===== src/rtl/fifo_occupancy_monitor.sv =====
`default_nettype none
// ============================================================================
// Module   : fifo_occupancy_monitor
// Purpose  : Passive occupancy, watermark, handshake statistics and near-full
//            alarm for a streaming FIFO, readable through a small register port.
// Revision : 1.0
// ============================================================================
module fifo_occupancy_monitor #(
    parameter int COUNT_W  = 14,
    parameter int ALARM_HI = 12288,
    parameter int ALARM_LO = 8192,
    parameter int STAT_W   = 32
) (
    input  logic               ap_clk,
    input  logic               ap_rst,
    input  logic [COUNT_W-1:0] count,
    input  logic               in_tvalid,
    input  logic               in_tready,
    input  logic               out_tvalid,
    input  logic               out_tready,
    input  logic               clear,
    input  logic               rd_en,
    input  logic [2:0]         rd_addr,
    output logic [STAT_W-1:0]  rd_data,
    output logic               rd_valid,
    output logic               alarm
);

    localparam logic [COUNT_W-1:0] c_alarm_hi = COUNT_W'(ALARM_HI);
    localparam logic [COUNT_W-1:0] c_alarm_lo = COUNT_W'(ALARM_LO);
    localparam logic [STAT_W-1:0]  c_stat_max = {STAT_W{1'b1}};
    localparam logic [STAT_W-1:0]  c_stat_one = STAT_W'(1);
    localparam logic [31:0]        c_id       = 32'h464D_0001;
    localparam logic [0:0]         c_st_idle  = 1'b0;
    localparam logic [0:0]         c_st_alarm = 1'b1;

    logic [COUNT_W-1:0] r_count_s;
    logic               r_in_valid_s;
    logic               r_in_ready_s;
    logic               r_out_valid_s;
    logic               r_out_ready_s;
    logic               r_clear_s;

    always_ff @(posedge ap_clk or posedge ap_rst) begin
        if (ap_rst) begin
            r_count_s     <= '0;
            r_in_valid_s  <= 1'b0;
            r_in_ready_s  <= 1'b0;
            r_out_valid_s <= 1'b0;
            r_out_ready_s <= 1'b0;
            r_clear_s     <= 1'b0;
        end else begin
            r_count_s     <= count;
            r_in_valid_s  <= in_tvalid;
            r_in_ready_s  <= in_tready;
            r_out_valid_s <= out_tvalid;
            r_out_ready_s <= out_tready;
            r_clear_s     <= clear;
        end
    end

    // Event index order matches register addresses 2..5.
    logic [3:0] w_event;
    assign w_event = {r_out_valid_s &  r_out_ready_s,
                      r_in_valid_s  &  r_in_ready_s,
                      r_out_ready_s & ~r_out_valid_s,
                      r_in_valid_s  & ~r_in_ready_s};

    logic [STAT_W-1:0]  r_stat [4];
    logic [COUNT_W-1:0] r_watermark;
    logic               r_overflow;
    logic [3:0]         w_reach_max;

    always_comb begin
        w_reach_max = '0;
        for (int i = 0; i < 4; i++) begin
            w_reach_max[i] = w_event[i] && (r_stat[i] == (c_stat_max - c_stat_one));
        end
    end

    // The sampled clear takes priority over the sample taken in the same cycle.
    always_ff @(posedge ap_clk or posedge ap_rst) begin
        if (ap_rst) begin
            for (int i = 0; i < 4; i++) r_stat[i] <= '0;
            r_watermark <= '0;
            r_overflow  <= 1'b0;
        end else if (r_clear_s) begin
            for (int i = 0; i < 4; i++) r_stat[i] <= '0;
            r_watermark <= '0;
            r_overflow  <= 1'b0;
        end else begin
            for (int i = 0; i < 4; i++) begin
                if (w_event[i] && (r_stat[i] != c_stat_max)) begin
                    r_stat[i] <= r_stat[i] + c_stat_one;
                end
            end
            if (r_count_s > r_watermark) r_watermark <= r_count_s;
            if (|w_reach_max) r_overflow <= 1'b1;
        end
    end

    logic [0:0] r_state;
    logic [0:0] w_state_next;

    always_ff @(posedge ap_clk or posedge ap_rst) begin
        if (ap_rst) r_state <= c_st_idle;
        else        r_state <= w_state_next;
    end

    always_comb begin
        w_state_next = r_state;
        case (r_state)
            c_st_idle:  if (r_count_s >= c_alarm_hi) w_state_next = c_st_alarm;
            c_st_alarm: if (r_count_s <= c_alarm_lo) w_state_next = c_st_idle;
            default:    w_state_next = c_st_idle;
        endcase
    end

    assign alarm = (r_state == c_st_alarm);

    logic [STAT_W-1:0] w_rd_mux;

    always_comb begin
        w_rd_mux = '0;
        case (rd_addr)
            3'd0: w_rd_mux = STAT_W'(r_count_s);
            3'd1: w_rd_mux = STAT_W'(r_watermark);
            3'd2: w_rd_mux = r_stat[0];
            3'd3: w_rd_mux = r_stat[1];
            3'd4: w_rd_mux = r_stat[2];
            3'd5: w_rd_mux = r_stat[3];
            3'd6: w_rd_mux = STAT_W'({r_overflow, alarm});
            3'd7: w_rd_mux = STAT_W'(c_id);
            default: w_rd_mux = '0;
        endcase
    end

    // Read strobe is captured straight into the output register.
    always_ff @(posedge ap_clk or posedge ap_rst) begin
        if (ap_rst) begin
            rd_data  <= '0;
            rd_valid <= 1'b0;
        end else begin
            rd_valid <= rd_en;
            if (rd_en) rd_data <= w_rd_mux;
        end
    end

endmodule
`default_nettype wire


===== config.mk =====
export PLATFORM = asap7
export DESIGN_NAME = fifo_occupancy_monitor
export DESIGN_NICKNAME = d
export VERILOG_FILES = /design/src/rtl/fifo_occupancy_monitor.sv
export SDC_FILE = /design/constraint.sdc
export NUM_CORES = 1
export LEC_CHECK = 0
export BUFFER_PORTS_ARGS = -buffer_cell BUFx3_ASAP7_75t_R
export CAP_MARGIN = 10
export CORE_ASPECT_RATIO = 0.7
export CORE_MARGIN = 1
export CORE_UTILIZATION = 30
export CORNER = BC
export CTS_CLUSTER_DIAMETER = 10
export DETAILED_ROUTE_END_ITERATION = 7
export PLACE_DENSITY = 0.46
export SETUP_SLACK_MARGIN = 40.0
export SLEW_MARGIN = 0
export SYNTH_ARGS = -nofsm -noshare
export SYNTH_HDL_FRONTEND = slang
export SYNTH_SLANG_ARGS = --single-unit

===== constraint.sdc =====
# times in ps, capacitances in fF
create_clock -name ap_clk -period 570 [get_ports ap_clk]
set_input_delay 114 -clock ap_clk [delete_from_list [all_inputs] [get_ports ap_clk]]
set_output_delay 114 -clock ap_clk [all_outputs]
set_load 0.5 [all_outputs]

===== asap7_excerpts/config.mk =====
# Excerpt of asap7/config.mk
# The design's config.mk overrides what is set with ?=.
export DONT_USE_CELLS          = *x1p*_ASAP7* *xp*_ASAP7*
export DONT_USE_CELLS          += SDF* ICG*
export IO_PLACER_H             ?= M4
export IO_PLACER_V             ?= M5
export PLACE_DENSITY ?= 0.60
export MIN_ROUTING_LAYER       ?= M2
export MIN_CLK_ROUTING_LAYER   ?= M4
export MAX_ROUTING_LAYER       ?= M7

===== asap7_excerpts/tech.lef =====
# Excerpt of asap7/lef/asap7_tech_1x_201209.lef
LAYER M1
  TYPE ROUTING ;
  DIRECTION VERTICAL ;
  PITCH 0.036 ;
  WIDTH 0.018 ;
END M1
LAYER M2
  TYPE ROUTING ;
  DIRECTION HORIZONTAL ;
  WIDTH 0.018 ;
  PITCH 0.045 0.036 ;
END M2
LAYER M3
  TYPE ROUTING ;
  DIRECTION VERTICAL ;
  PITCH 0.036 ;
  WIDTH 0.018 ;
END M3
LAYER M4
  TYPE ROUTING ;
  DIRECTION HORIZONTAL ;
  PITCH 0.048 ;
  WIDTH 0.024 ;
END M4
LAYER M5
  TYPE ROUTING ;
  DIRECTION VERTICAL ;
  PITCH 0.048 ;
  WIDTH 0.024 ;
END M5
LAYER M6
  TYPE ROUTING ;
  DIRECTION HORIZONTAL ;
  PITCH 0.064 ;
  WIDTH 0.032 ;
END M6
LAYER M7
  TYPE ROUTING ;
  DIRECTION VERTICAL ;
  PITCH 0.064 ;
  WIDTH 0.032 ;
  TYPE ROUTING ;
  DIRECTION VERTICAL ;
END M7
# Excerpt of asap7/lef/asap7sc7p5t_28_R_1x_220121a.lef
SITE asap7sc7p5t
  CLASS CORE ;
  SIZE 0.054 BY 0.270 ;
END asap7sc7p5t

===== asap7_excerpts/setRC.tcl =====
# Excerpt of asap7/setRC.tcl
# kohm/um and fF/um, for estimates until the routed wires are extracted.
set_layer_rc -layer M2 -resistance 4.62311E-02 -capacitance 1.84542E-01
set_layer_rc -layer M3 -resistance 3.63251E-02 -capacitance 1.53955E-01
set_layer_rc -layer M4 -resistance 2.03083E-02 -capacitance 1.89434E-01
set_layer_rc -layer M5 -resistance 1.93005E-02 -capacitance 1.71593E-01
set_layer_rc -layer M6 -resistance 1.18619E-02 -capacitance 1.76146E-01
set_layer_rc -layer M7 -resistance 1.25311E-02 -capacitance 1.47030E-01
set_wire_rc -signal -resistance 3.23151E-02 -capacitance 1.73323E-01
set_wire_rc -clock -resistance 5.13971E-02 -capacitance 1.44549E-01

===== asap7_excerpts/cells.lib =====
/* Parts of the Liberty data used for synthesis and timing (excerpt, values as in the source). It
   holds, for a selection of cell families, the type with the most instances after synthesis (run
   1). It also covers part of the worst setup path after layout (run 1). Delay tables are given for
   some arcs of that path. Where several tables fit an arc's edges, the slowest sets its delay;
   tables that set no delay on this path are left out. All files have the units and conditions of
   the first. Other cells, attributes and tables are omitted. */
/* asap7/lib/NLDM/asap7sc7p5t_AO_RVT_FF_nldm_211120.lib.gz */
library (asap7sc7p5t_AO_RVT_FF_nldm_211120) {
  delay_model : table_lookup;
  capacitive_load_unit (1,ff);
  leakage_power_unit : "1pW";
  time_unit : "1ps";
  voltage_unit : "1V";
  nom_temperature : 0;
  nom_voltage : 0.77;
  operating_conditions (PVT_0P77V_0C) {
    process : 1;
    temperature : 0;
    voltage : 0.77;
  }
  lu_table_template (delay_template_7x7_x1) {
    variable_1 : input_net_transition;
    variable_2 : total_output_net_capacitance;
  }
  cell (AOI21x1_ASAP7_75t_R) {
    area : 0.11664;
    pin (Y) {
      direction : output;
      function : "(!A1 * !B) + (!A2 * !B)";
      timing () {
        related_pin : "B";
        timing_sense : negative_unate;
        timing_type : combinational;
        when : "(A1 * !A2)";
        cell_rise (delay_template_7x7_x1) {
          index_1 ("5, 10, 20, 40, 80, 160, 320");
          index_2 ("0.36, 0.72, 1.44, 2.88, 5.76, 11.52, 23.04");
          values ( \
            "6.58224, 7.57425, 9.47029, 13.229, 20.5693, 35.1955, 64.3612", \
            "8.05003, 9.04459, 10.9626, 14.6989, 22.0752, 36.696, 65.8836", \
            "10.1169, 11.4443, 13.8547, 17.8818, 25.2913, 39.8242, 68.9943", \
            "12.9424, 14.6526, 17.8209, 23.0963, 31.6689, 46.3363, 75.462", \
            "16.785, 19.029, 23.0274, 29.9133, 41.2563, 59.0409, 88.1461", \
            "22.3696, 25.2988, 30.3598, 39.3327, 54.1722, 77.5126, 113.554", \
            "30.5717, 34.2711, 40.972, 52.4448, 71.599, 102.22, 149.492" \
          );
        }
      }
    }
    pin (A1) {
      direction : input;
      capacitance : 1.23979;
      rise_capacitance : 1.22328;
      fall_capacitance : 1.23979;
    }
    pin (A2) {
      direction : input;
      capacitance : 1.08977;
      rise_capacitance : 1.08884;
      fall_capacitance : 1.08977;
    }
    pin (B) {
      direction : input;
      capacitance : 1.24162;
      rise_capacitance : 1.24162;
      fall_capacitance : 1.23913;
    }
  }
}
/* asap7/lib/NLDM/asap7sc7p5t_INVBUF_RVT_FF_nldm_220122.lib.gz */
library (asap7sc7p5t_INVBUF_RVT_FF_nldm_211120) {
  cell (INVx1_ASAP7_75t_R) {
    area : 0.04374;
    leakage_power () {
      value : 32.6162;
    }
    pin (Y) {
      direction : output;
      function : "!A";
    }
    pin (A) {
      direction : input;
      capacitance : 0.683716;
      rise_capacitance : 0.683678;
      fall_capacitance : 0.683716;
    }
  }
}
/* asap7/lib/NLDM/asap7sc7p5t_OA_RVT_FF_nldm_211120.lib.gz */
library (asap7sc7p5t_OA_RVT_FF_nldm_211120) {
  lu_table_template (delay_template_7x7_x1) {
    variable_1 : input_net_transition;
    variable_2 : total_output_net_capacitance;
  }
  cell (OA211x2_ASAP7_75t_R) {
    area : 0.11664;
    pin (Y) {
      direction : output;
      function : "(A1 * B * C) + (A2 * B * C)";
      timing () {
        related_pin : "B";
        timing_sense : positive_unate;
        timing_type : combinational;
        when : "(A1 * A2 * C)";
        cell_fall (delay_template_7x7_x1) {
          index_1 ("5, 10, 20, 40, 80, 160, 320");
          index_2 ("1.44, 2.88, 5.76, 11.52, 23.04, 46.08, 92.16");
          values ( \
            "25.5709, 28.4498, 33.0229, 40.6906, 54.6497, 81.6411, 135.344", \
            "27.1545, 30.0301, 34.6137, 42.2793, 56.2518, 83.2508, 136.919", \
            "30.2822, 33.1619, 37.7473, 45.4664, 59.4371, 86.4662, 140.152", \
            "37.2423, 40.0897, 44.6696, 52.339, 66.1468, 93.1346, 146.809", \
            "48.6831, 51.7503, 56.5542, 64.3494, 78.3568, 105.297, 158.872", \
            "65.2794, 68.6959, 73.9071, 82.1731, 96.3258, 123.216, 176.919", \
            "90.0987, 93.9446, 99.7867, 108.586, 123.282, 150.49, 204.032" \
          );
        }
      }
    }
    pin (A1) {
      direction : input;
      capacitance : 0.541166;
      rise_capacitance : 0.536639;
      fall_capacitance : 0.541166;
    }
    pin (A2) {
      direction : input;
      capacitance : 0.570419;
      rise_capacitance : 0.570067;
      fall_capacitance : 0.570419;
    }
    pin (B) {
      direction : input;
      capacitance : 0.437017;
      rise_capacitance : 0.437017;
      fall_capacitance : 0.430291;
    }
    pin (C) {
      direction : input;
      capacitance : 0.447261;
      rise_capacitance : 0.447261;
      fall_capacitance : 0.439142;
    }
  }
}
/* asap7/lib/NLDM/asap7sc7p5t_SIMPLE_RVT_FF_nldm_211120.lib.gz */
library (asap7sc7p5t_SIMPLE_RVT_FF_nldm_250407) {
  lu_table_template (delay_template_7x7) {
    variable_1 : input_net_transition;
    variable_2 : total_output_net_capacitance;
  }
  cell (AND2x2_ASAP7_75t_R) {
    area : 0.08748;
    cell_leakage_power : 91.3895;
    leakage_power () {
      value : 91.3895;
    }
    pin (Y) {
      direction : output;
      function : "(A * B)";
    }
    pin (A) {
      direction : input;
      capacitance : 0.565527;
      rise_capacitance : 0.565527;
      fall_capacitance : 0.554236;
    }
    pin (B) {
      direction : input;
      capacitance : 0.577011;
      rise_capacitance : 0.576139;
      fall_capacitance : 0.577011;
    }
  }
  cell (OR3x1_ASAP7_75t_R) {
    area : 0.08748;
    pin (Y) {
      direction : output;
      function : "(A) + (B) + (C)";
      timing () {
        related_pin : "B";
        timing_sense : positive_unate;
        timing_type : combinational;
        cell_fall (delay_template_7x7) {
          index_1 ("5, 10, 20, 40, 80, 160, 320");
          index_2 ("0.72, 1.44, 2.88, 5.76, 11.52, 23.04, 46.08");
          values ( \
            "19.2169, 21.7814, 26.0397, 33.4254, 47.1044, 73.8192, 127.044", \
            "20.2748, 22.8326, 27.0857, 34.4821, 48.1633, 74.8882, 128.115", \
            "22.4748, 25.0305, 29.2927, 36.6892, 50.3726, 77.0935, 130.352", \
            "25.9875, 28.6273, 33.0291, 40.5594, 54.3197, 81.0686, 134.302", \
            "31.447, 34.216, 38.7115, 46.3394, 60.2711, 87.1582, 140.417", \
            "40.3625, 43.3191, 47.9924, 55.8124, 69.782, 96.7108, 150.181", \
            "54.7927, 58.0733, 63.2417, 71.4313, 85.6963, 112.686, 165.906" \
          );
        }
      }
    }
    pin (A) {
      direction : input;
      capacitance : 0.653695;
      rise_capacitance : 0.653695;
      fall_capacitance : 0.652467;
    }
    pin (B) {
      direction : input;
      capacitance : 0.613187;
      rise_capacitance : 0.60146;
      fall_capacitance : 0.613187;
    }
    pin (C) {
      direction : input;
      capacitance : 0.646268;
      rise_capacitance : 0.633163;
      fall_capacitance : 0.646268;
    }
  }
}
/* asap7/lib/NLDM/asap7sc7p5t_SEQ_RVT_FF_nldm_220123.lib */
library (asap7sc7p5t_SEQ_RVT_FF_nldm_220123) {
  cell (DFFASRHQNx1_ASAP7_75t_R) {
    area : 0.37908;
    leakage_power () {
      value : 190.671;
    }
    pin (QN) {
      direction : output;
      function : "IQN";
    }
    pin (CLK) {
      direction : input;
      capacitance : 0.503152;
      rise_capacitance : 0.503152;
      fall_capacitance : 0.502958;
    }
    pin (D) {
      direction : input;
      capacitance : 0.623429;
      rise_capacitance : 0.623429;
      fall_capacitance : 0.620511;
    }
    pin (RESETN) {
      direction : input;
      capacitance : 0.802909;
      rise_capacitance : 0.802909;
      fall_capacitance : 0.800303;
    }
    pin (SETN) {
      direction : input;
      capacitance : 1.16446;
      rise_capacitance : 1.16211;
      fall_capacitance : 1.16446;
    }
    ff (IQN,IQNN) {
      clear : "!SETN";
      clocked_on : "CLK";
      next_state : "!D";
      preset : "!RESETN";
    }
  }
}

Yosys cells after proc, flatten, opt, wreduce, memory -nomap -nowiden. Index checks and enable logic that the tools add are counted. Widths: inputs -> output; s select.

Output and inout port bits: 34. Logic and storage cells: 73. Input port bits: 25. Register bits after elaboration: 196.

Bitwise logic cells: 7. Equal/unequal tests: 15. Add/sub/neg operators: 4. Multiplexer cells: 13. Magnitude comparators: 3. Reductions and logical operators: 16.

Operators with widths (count): $pmux 32 s8 (1); $add 32x1->32 const B (4); $eq 32x32->1 const B (4); $mux 128 (1); $mux 32 (4); $ne 32x32->1 const B (4); $mux 14 (2); $ge 14x14->1 const B (1); $gt 14x14->1 (1); $le 14x14->1 const B (1); $eq 3x3->1 const B (4); $reduce_bool 2->1 (6); $logic_and 1x1->1 (8); $eq 3x2->1 const B (2); $and 1x1->1 (4); $mux 1 (4); $reduce_or 4->1 (1); $eq 3x1->1 const B (1); $logic_not 3->1 (1); $not 1->1 (3); $pmux 1 s2 (1).

Depth between registers and ports, before layout. Gate-level depths: netlist (run 1).

Depth after elaboration: 6. Depth in mapped cells: 9. Mapped depth without buffers: 6.

Least setup slack after synthesis (run 1). No wires, ideal clock.

Path type: input to register. Start point: input rd_addr[1]. End point: register rd_data[19]. Setup time: 14.7 ps. Buffers on the path: 2. Setup slack: 292.0 ps. Cell stages on the path: 7. Arrival time: 263.4 ps. Required time: 555.3 ps. Cell sequence: BUFx2 INVx1 OR3x1 BUFx2 OA22x2 AO32x1 INVx1.

Word-level cells in the longest chain between the ends: 2. Elaborated cells between the ends (all ways): 9. Those cells by class: eq/ne: 7; mux: 1; reduce/logical: 1.

Ends and longest elaborated chain: start, declared (line 23) `input logic [2:0] rd_addr,`; $eq 3x3->1 (tied with other cells) (line 125) `case (rd_addr)`; $pmux 32 s8 (*) (line 125); end signal, assigned (line 145) `if (rd_en) rd_data <= w_rd_mux;`; end, declared (line 24) `output logic [STAT_W-1:0] rd_data,`.

Mark *: on every way between the ends. The rest lies on a longest branch, timed or not. A chain may end at the register's enable or synchronous reset.

Final worst setup path (run 1).
Start point: input rd_addr[0]. End point: register rd_data[2].

Same word-level chain as after synthesis.

The excerpt's cells in the synthesized netlist (run 1).
Cells by type: DFFASRHQNx1 (count 196, total area 74.300 um^2); INVx1 (count 99, total area 4.330 um^2); AND2x2 (count 95, total area 8.311 um^2); OR3x1 (count 62, total area 5.424 um^2); AOI21x1 (count 41, total area 4.782 um^2); OA211x2 (count 39, total area 4.549 um^2); types not in the excerpt (33) (count 531, total area 61.163 um^2); all cells (count 1063, total area 162.859 um^2).

Worst setup path after layout (run 1), arc by arc. Extracted parasitics: loads include the wires, and delays are computed at the effective capacitance, not at the whole load.

Path type: input to register. Arrival at the input port: 114.0 ps.

Arc by arc: BUFx3 (timing arc A -> Y, edge in and out rise -> rise, wire delay to the input 0.1 ps, slew at the input 0.3 ps, output load 24.78 fF, cell delay 27.9 ps, arrival at the output 142.0 ps); INVx1 (timing arc A -> Y, edge in and out rise -> fall, wire delay to the input 8.9 ps, slew at the input 62.7 ps, output load 22.97 fF, cell delay 72.8 ps, arrival at the output 223.7 ps); OR3x1 (timing arc B -> Y, edge in and out fall -> fall, wire delay to the input 3.1 ps, slew at the input 127.0 ps, output load 14.00 fF, cell delay 69.9 ps, arrival at the output 296.6 ps); OA211x2 (timing arc A2 -> Y, edge in and out fall -> fall, wire delay to the input 1.9 ps, slew at the input 79.3 ps, output load 0.49 fF, cell delay 38.6 ps, arrival at the output 337.1 ps); OA211x2 (timing arc B -> Y, edge in and out fall -> fall, wire delay to the input 0.0 ps, slew at the input 9.7 ps, output load 1.36 fF, cell delay 26.9 ps, arrival at the output 364.0 ps); AOI21x1 (timing arc B -> Y, edge in and out fall -> rise, wire delay to the input 0.1 ps, slew at the input 11.5 ps, output load 0.87 fF, cell delay 9.8 ps, arrival at the output 374.0 ps).

Arrival time: 374.0 ps. Required time: 612.8 ps. Setup slack: 238.8 ps.

==> metrics.md, run 1 <==
| Metric | Value |
|---|---|
| Post-Syn Instances | `approximately 1.1k` |
| Starting density of the core | `~30%` |
| CP dominant cell by count | `OA211x2` |
| Placed cells | `around 1.4k` |
| Area fraction in compound gates after synthesis | `between 15 and 20%` |
| Vias in the first global route | `9761` |
| Skew final | `between 7 and 8 ps` |
| Seq cells post-synth | `~200` |
| Final Hold Fails | `0` |
| Post-synthesis area per instance | `around 0.15 µm²` |
| Hold Path Class | `reg -> reg` |
| DR pass1 iterations | `4` |
| Pwr Density | `between 5000 and 6000 mW/mm²` |
| Final Non-Filler Cells | `~1.5k` |
| Final Slew Violations | `0` |
| Commonest cells after routing, fill and taps aside | `DFFASRHQNx1, TIEHIx1, INVx1` |
| Critical Path Fanout Max | `30` |
| Yosys top cell area share | `around 46%` |
| Cell breakdown of the critical path | `BUFx3 > INVx1 > OR3x1 > OA211x2 > OA211x2 > AOI21x1` |
| Xor/xnor share of the synthesized area | `between 5 and 6%` |
| Gr usage total | `under 10%` |
| Largest family of logic cells by synthesized area | `simple AND/OR/NAND/NOR gates` |
| Reg clk slew, reported paths | `12 ps` |
| Slew @ Worst Pin | `~220 ps` |
| Drc violations | `0` |
| Distinct cells, synth | `39` |
| Req. time, crit path | `approximately 610 ps` |
| Final setup viols | `0` |
| VDD IR max | `roughly 3.8 mV` |
| Delay-heaviest family, CP | `buffers and inverters` |
| Yosys warnings | `1` |
| Post-synth top flop | `DFFASRHQNx1` |
| Largest net degree at the start of global routing | `between 90 and 100` |
| Startpoint types | `primary input` |
| CTS tree | `done` |
| Worst-skew pair later-pin latency | `65 ps` |
| Maximum clock rate | `about 3000 MHz` |
| N_diodes | `0` |
| Die footprint | `roughly 640 µm²` |
| IO buf count | `58` |
| I/O pin cnt | `59` |
| Setup TNS | `0 ps` |
| Crit path DAT | `374 ps` |
| Sequential element share of the synthesized area | `45.6%` |
| Simple-gate share of the synthesized area | `a little under a quarter` |
| Pwr Total | `approximately 1.0 mW` |
| Setup bufs post-CTS | `0` |
| DP Area | `~180 µm²` |
| CTS resizes | `0` |
| Std-Cell Rows | `71` |
| R2R Setup Slk | `254 ps` |
| RSZ-0062 raised after global routing | `false` |
| Worst Path Buf+Inv | `2` |
| Final antenna-violating net count | `0` |
| CP peak stage delay | `approximately 73 ps` |
| CTS buffer count | `17` |
| Placer congestion estimate | `~0.58` |
| Die Span Y | `roughly 21 µm` |
| Hold Buf Count CTS | `0` |
| Initial DRC Count | `between 300 and 400` |
| Clock sinks | `196` |
| Die X-Extent | `~30 µm` |
| Clock Tree Buf Depth | `2` |
| Max-cap violations | `0` |
| Routed len/inst | `between 2 and 3 µm` |
| Leak Pwr | `around 85 nW` |
| Synthesized cell area | `between 150 and 200 µm²` |
| CP max-delay cell | `INVx1` |
| Final design area excluding fillers | `around 190 µm²` |
| Vias per std cell | `approximately 8.1` |
| Period utilization | `slightly below 60%` |
| Critical setup path kind | `in -> reg` |
| Root Driver | `BUFx8` |
| Async SR Flop Fraction | `100%` |
| Core Region | `533 µm²` |
| Area grow syn2layout | `14.1%` |
| Hold slack | `a little under 40 ps` |
| Cell taking the most area after synthesis | `DFFASRHQNx1` |
| Layout cell share with drive strength beyond 1 | `~30%` |
| Adder-cell area share of the yosys netlist | `0%` |
| H-tree Lvls | `4` |
| Total routed wirelength | `~4.4 mm` |
| Layout net count | `between 1k and 1.5k` |
| Crit path time final | `331 ps` |
| Via count | `11.9k` |
| Synth area leaders | `DFFASRHQNx1, AND2x2, AND3x1, OR3x1, XNOR2x2` |
| Global-route wire length before repair | `6.28 mm` |
| Worst Setup End Kind | `flip-flop` |
| Status | `finished clean` |
| Worst rel slew slack | `a little under a third` |
| DP Wirelength | `between 3 and 4 mm` |
| Final global-route overflow total | `0` |
[routing by layer]
layer	track usage [%]	share of wire, %	vias to the layer above	wire length, µm
M5	1.37	1.8	2	78
M3	13.2	41	655	1800
M2	23.2	50	7102	2170
M1	-	-	4063	-
M7	0	0	-	0
M4	2.64	7.6	77	333
M6	0	0	0	0
[through the flow]
step	setup WS, ps	util, %
6_report	239	34.9
3_5_place_dp	188	33.4
5_1_grt	236	34.9
2_1_floorplan	85.5	-
3_3_place_gp	188	33.4
4_1_cts	249	34.9
[path summary, 6_finish.rpt]
check / from / end / cells past startpoint
setup / recovery: rd_addr[0] / rd_data[2] / 6
hold reg to reg: rd_data[10] / rd_data[10] / 1
max in group asynchronous: ap_rst / rd_data[7] / 3
hold / removal: rd_data[10] / rd_data[10] / 1
min in group asynchronous: ap_rst / r_stat[94] / 2
setup reg to reg: r_stat[109] / r_stat[121] / 6
[cells in the mapped netlist, types with 3 or more instances]
master       count
OAI21x1         43
OR2x2           22
AO32x1           3
AOI21x1         41
OA222x2         11
NOR3x1          19
OA21x2          17
NOR2x1          16
OR5x1           20
OA22x2          28
AO21x1          26
AND2x2          95
XOR2x2          26
BUFx2           54
OR4x1           43
XNOR2x2         33
DFFASRHQNx1    196
AOI221x1        13
AND4x1          12
AND5x1           7
INVx1           99
OA33x2          10
NAND2x1         32
OA211x2         39
AND3x1          69
AOI211x1         5
AO22x1           6
BUFx6f           3
OR3x1           62
[cell type report]
| cell class | instances | area [µm²] |
|---|---|---|
| well taps | 178 | 5.19 |
| multi-input cells | 709 | 79.7 |
| clock inverters | 14 | 2.48 |
| tie cells | 196 | 8.57 |
| repair buffers | 64 | 5.83 |
| flip-flops and latches | 196 | 74.3 |
| inverters | 99 | 4.36 |
| clock buffers | 18 | 5.38 |
| fillers | 2581 | 347 |
[worst reg2reg max path, stage delays in order (launching register included)]
cell and delay (ps):
DFFASRHQNx1 62, OR4x1 39, OR5x1 42, NOR3x1 49, OR5x1 57, XOR2x2 38, AND2x2 14
[sequential cells by signal, indices dropped and copies added (netlist names)]
register and flops:
r_in_valid_s 1, r_in_ready_s 1, r_stat 128, r_out_ready_s 1
r_count_s 14, r_overflow 1, r_out_valid_s 1, rd_valid 1
r_clear_s 1, alarm 1, rd_data 32, r_watermark 14
[kinds of logic after synthesis]
group	count (synthesis)
compound gates	252
xor+xnor	59
buf+inv	157
flops	196
other cells	1
simple gates	398
[power breakdown]
part           leakage [nW]  total (mW)  internal (mW)  switching, mW
clock                  6.56       0.537          0.290          0.247
combinational          57.4       0.136         0.0596         0.0767
sequential             20.6       0.365          0.341         0.0246
total                  84.5        1.04          0.691          0.348
No activity file was read; power rests on OpenSTA's default activity.
==> run 2, diff against run 1 <==
Settings changed: ABC_AREA set to 1.
Clock period 570 ps to 320 ps, I/O delays scaled along.
==> metrics.md, run 2 <==
| Metric | Value |
|---|---|
| Total routed wirelength | `5.77 mm` |
| H-tree Lvls | `4` |
| Post-synth top flop | `DFFASRHQNx1` |
| Routed len/inst | `2.70 µm` |
| Clock sinks | `approximately 200` |
| Hold slack | `around 6.4 ps` |
| Layout net count | `just under 2k` |
| Die footprint | `between 800 and 900 µm²` |
| Skew final | `8.38 ps` |
| Placer congestion estimate | `0.595` |
| CP peak stage delay | `57 ps` |
| Max FFs per register | `roughly 130` |
| DR pass1 iterations | `4` |
| Die X-Extent | `33.8 µm` |
| Clock Tree Buf Depth | `2` |
| Commonest cells after routing, fill and taps aside | `NAND2x1, INVx1, DFFASRHQNx1, TIEHIx1, NOR2x1` |
| Cell breakdown of the critical path | `INVx1 > NAND3x1 > NOR2x1 > NAND2x1 > NOR2x1 > AOI21x1 > BUFx3 > INVx1 > NAND2x1 > AND3x1` |
| Final Hold Fails | `0` |
| Maximum clock rate | `3660 MHz` |
| RSZ-0062 raised after global routing | `false` |
| Startpoint types | `flip-flop` |
| Sequential element share of the synthesized area | `about a third` |
| Yosys top cell area share | `a little over a third` |
| Synthesized cell area | `212 µm²` |
| Gr usage total | `between 8 and 9%` |
| Final setup viols | `0` |
| Std-Cell Rows | `around 80` |
| Req. time, crit path | `approximately 370 ps` |
| Worst rel slew slack | `a little under three fifths` |
| Core Region | `about 700 µm²` |
| Final Non-Filler Cells | `2136` |
| Crit path DAT | `approximately 320 ps` |
| Crit path time final | `274 ps` |
| Initial DRC Count | `around 320` |
| Starting density of the core | `a little over 30%` |
| Seq cells post-synth | `196` |
| Final design area excluding fillers | `between 200 and 250 µm²` |
| Final antenna-violating net count | `0` |
| Area grow syn2layout | `12.6%` |
| Final global-route overflow total | `0` |
| N_diodes | `0` |
| DP Wirelength | `roughly 4.4 mm` |
| Worst-skew pair later-pin latency | `around 67 ps` |
| Pwr Density | `about 8200 mW/mm²` |
| IO buf count | `between 50 and 60` |
| Storage element area | `roughly 74 µm²` |
| Vias per std cell | `between 7 and 8` |
| Layout cell share with drive strength beyond 1 | `17.9%` |
| Root Driver | `BUFx8` |
| Post-synthesis area per instance | `roughly 0.13 µm²` |
| CTS buffer count | `17` |
| Most frequent cell after synthesis | `NAND2x1` |
| Cell taking the most area after synthesis | `DFFASRHQNx1` |
| VDD IR max | `4.40 mV` |
| Die Span Y | `approximately 24 µm` |
| Synth area leaders | `DFFASRHQNx1, NAND2x1, NOR2x1, OAI21x1, INVx1` |
| Hold Path Class | `in -> async` |
| CTS tree | `done` |
| Filler cell count | `approximately 3.5k` |
| Worst Setup End Kind | `flip-flop` |
| DP Area | `~230 µm²` |
| Leak Pwr | `about 120 nW` |
| Async SR Flop Fraction | `100%` |
| Final Slew Violations | `0` |
| Distinct cells, synth | `37` |
| Vias in the first global route | `~13k` |
| Via count | `15.4k` |
| Largest regs | `r_stat x128, rd_data x32` |
| Yosys warnings | `1` |
| Post-Syn Instances | `between 1.5k and 2k` |
| Critical Path Fanout Max | `12` |
| Worst Path Buf+Inv | `3` |
| Drc violations | `0` |
| Global-route wire length before repair | `8.34 mm` |
| Largest net degree at the start of global routing | `between 40 and 50` |
| Status | `finished clean` |
| Commonest non-fill, non-tap cell in the layout | `NAND2x1` |
| Post-synth top cells | `NAND2x1, INVx1, DFFASRHQNx1` |
| Max-cap violations | `0` |
| CP max-delay cell | `DFFASRHQNx1` |
| Reg clk slew, reported paths | `between 10 and 15 ps` |
| Setup TNS | `0 ps` |
| Multi-input gate area | `120 µm²` |
| I/O pin cnt | `59` |
| Placed cells | `slightly above 2k` |
| Period utilization | `between 80% and 90%` |
| Delay-heaviest family, CP | `simple AND/OR/NAND/NOR gates` |
| Critical setup path kind | `reg -> reg` |
| Slew @ Worst Pin | `~140 ps` |
| Largest Register | `r_stat` |
-- run 2: report_power, final --
part / total [mW] / switching (mW) / internal [mW]
Clock: 1.01 / 0.427 / 0.579
Sequential: 0.624 / 0.0327 / 0.592
Combinational: 0.329 / 0.218 / 0.111
Total: 1.96 / 0.677 / 1.28
-- run 2: cell type report --
class                   count  share of cell area, %
multi-input cells        1135                   50.5
flip-flops and latches    196                   31.2
inverters                 250                   4.68
repair buffers            121                   4.50
tie cells                 196                   3.60
clock buffers              21                   2.59
well taps                 206                   2.52
clock inverters            11                  0.440
-- run 2: logic make-up after synthesis --
family,synth area share (%)
and+or+nand+nor,33.3
AOI/OAI and AO/OA,19.6
buffers and inverters,8.02
DFF,35.1
xor gates and xnor gates,3.94
other,0.0207
-- run 2: repair_timing --
item,CTS,global route
hold buffers,19,0
hold endpoints to repair,19,0
setup buffers,0,13
endpoints found under the setup margin,0,22
gates resized for setup,0,2
-- run 2: worst register-to-register path, stage delays in order, from the launching register on --
cell	delay [ps]
DFFASRHQNx1	57
INVx1	20
NAND3x1	26
NOR2x1	18
NAND2x1	15
NOR2x1	14
AOI21x1	18
BUFx3	29
INVx1	30
NAND2x1	13
AND3x1	19
-- run 2: final timing paths --
path                        startpoint           to  slack, ps  depth (start not counted)
hold / removal                  ap_rst   r_stat[34]          6                          2
setup reg to reg            r_stat[91]   r_stat[64]         46                         10
min in group ap_clk              clear    r_clear_s          7                          2
hold reg to reg            rd_data[25]  rd_data[25]         39                          1
max in group asynchronous       ap_rst  rd_data[14]        208                          3
setup / recovery            r_stat[91]   r_stat[64]         46                         10
-- run 2: metrics by stage --
stage	setup WS, ps	total power [mW]	utilization, %
2_1_floorplan	75.5	0.896	-
3_3_place_gp	47.0	0.958	32.6
3_5_place_dp	47.2	0.959	32.6
4_1_cts	41.6	1.97	33.8
5_1_grt	40.4	2.03	34.0
6_report	46.4	1.96	34.0
-- run 2: metal layers --
layer | routed length, µm | track usage, % | part of all wire (%) | vias to the layer above
M1 | - | - | - | 5658
M2 | 2790 | 23.1 | 48 | 8970
M3 | 2430 | 14.4 | 42 | 690
M4 | 464 | 2.81 | 8.0 | 81
M5 | 89 | 1.50 | 1.5 | 0
M6 | 0 | 0 | 0 | 0
M7 | 0 | 0 | 0 | -
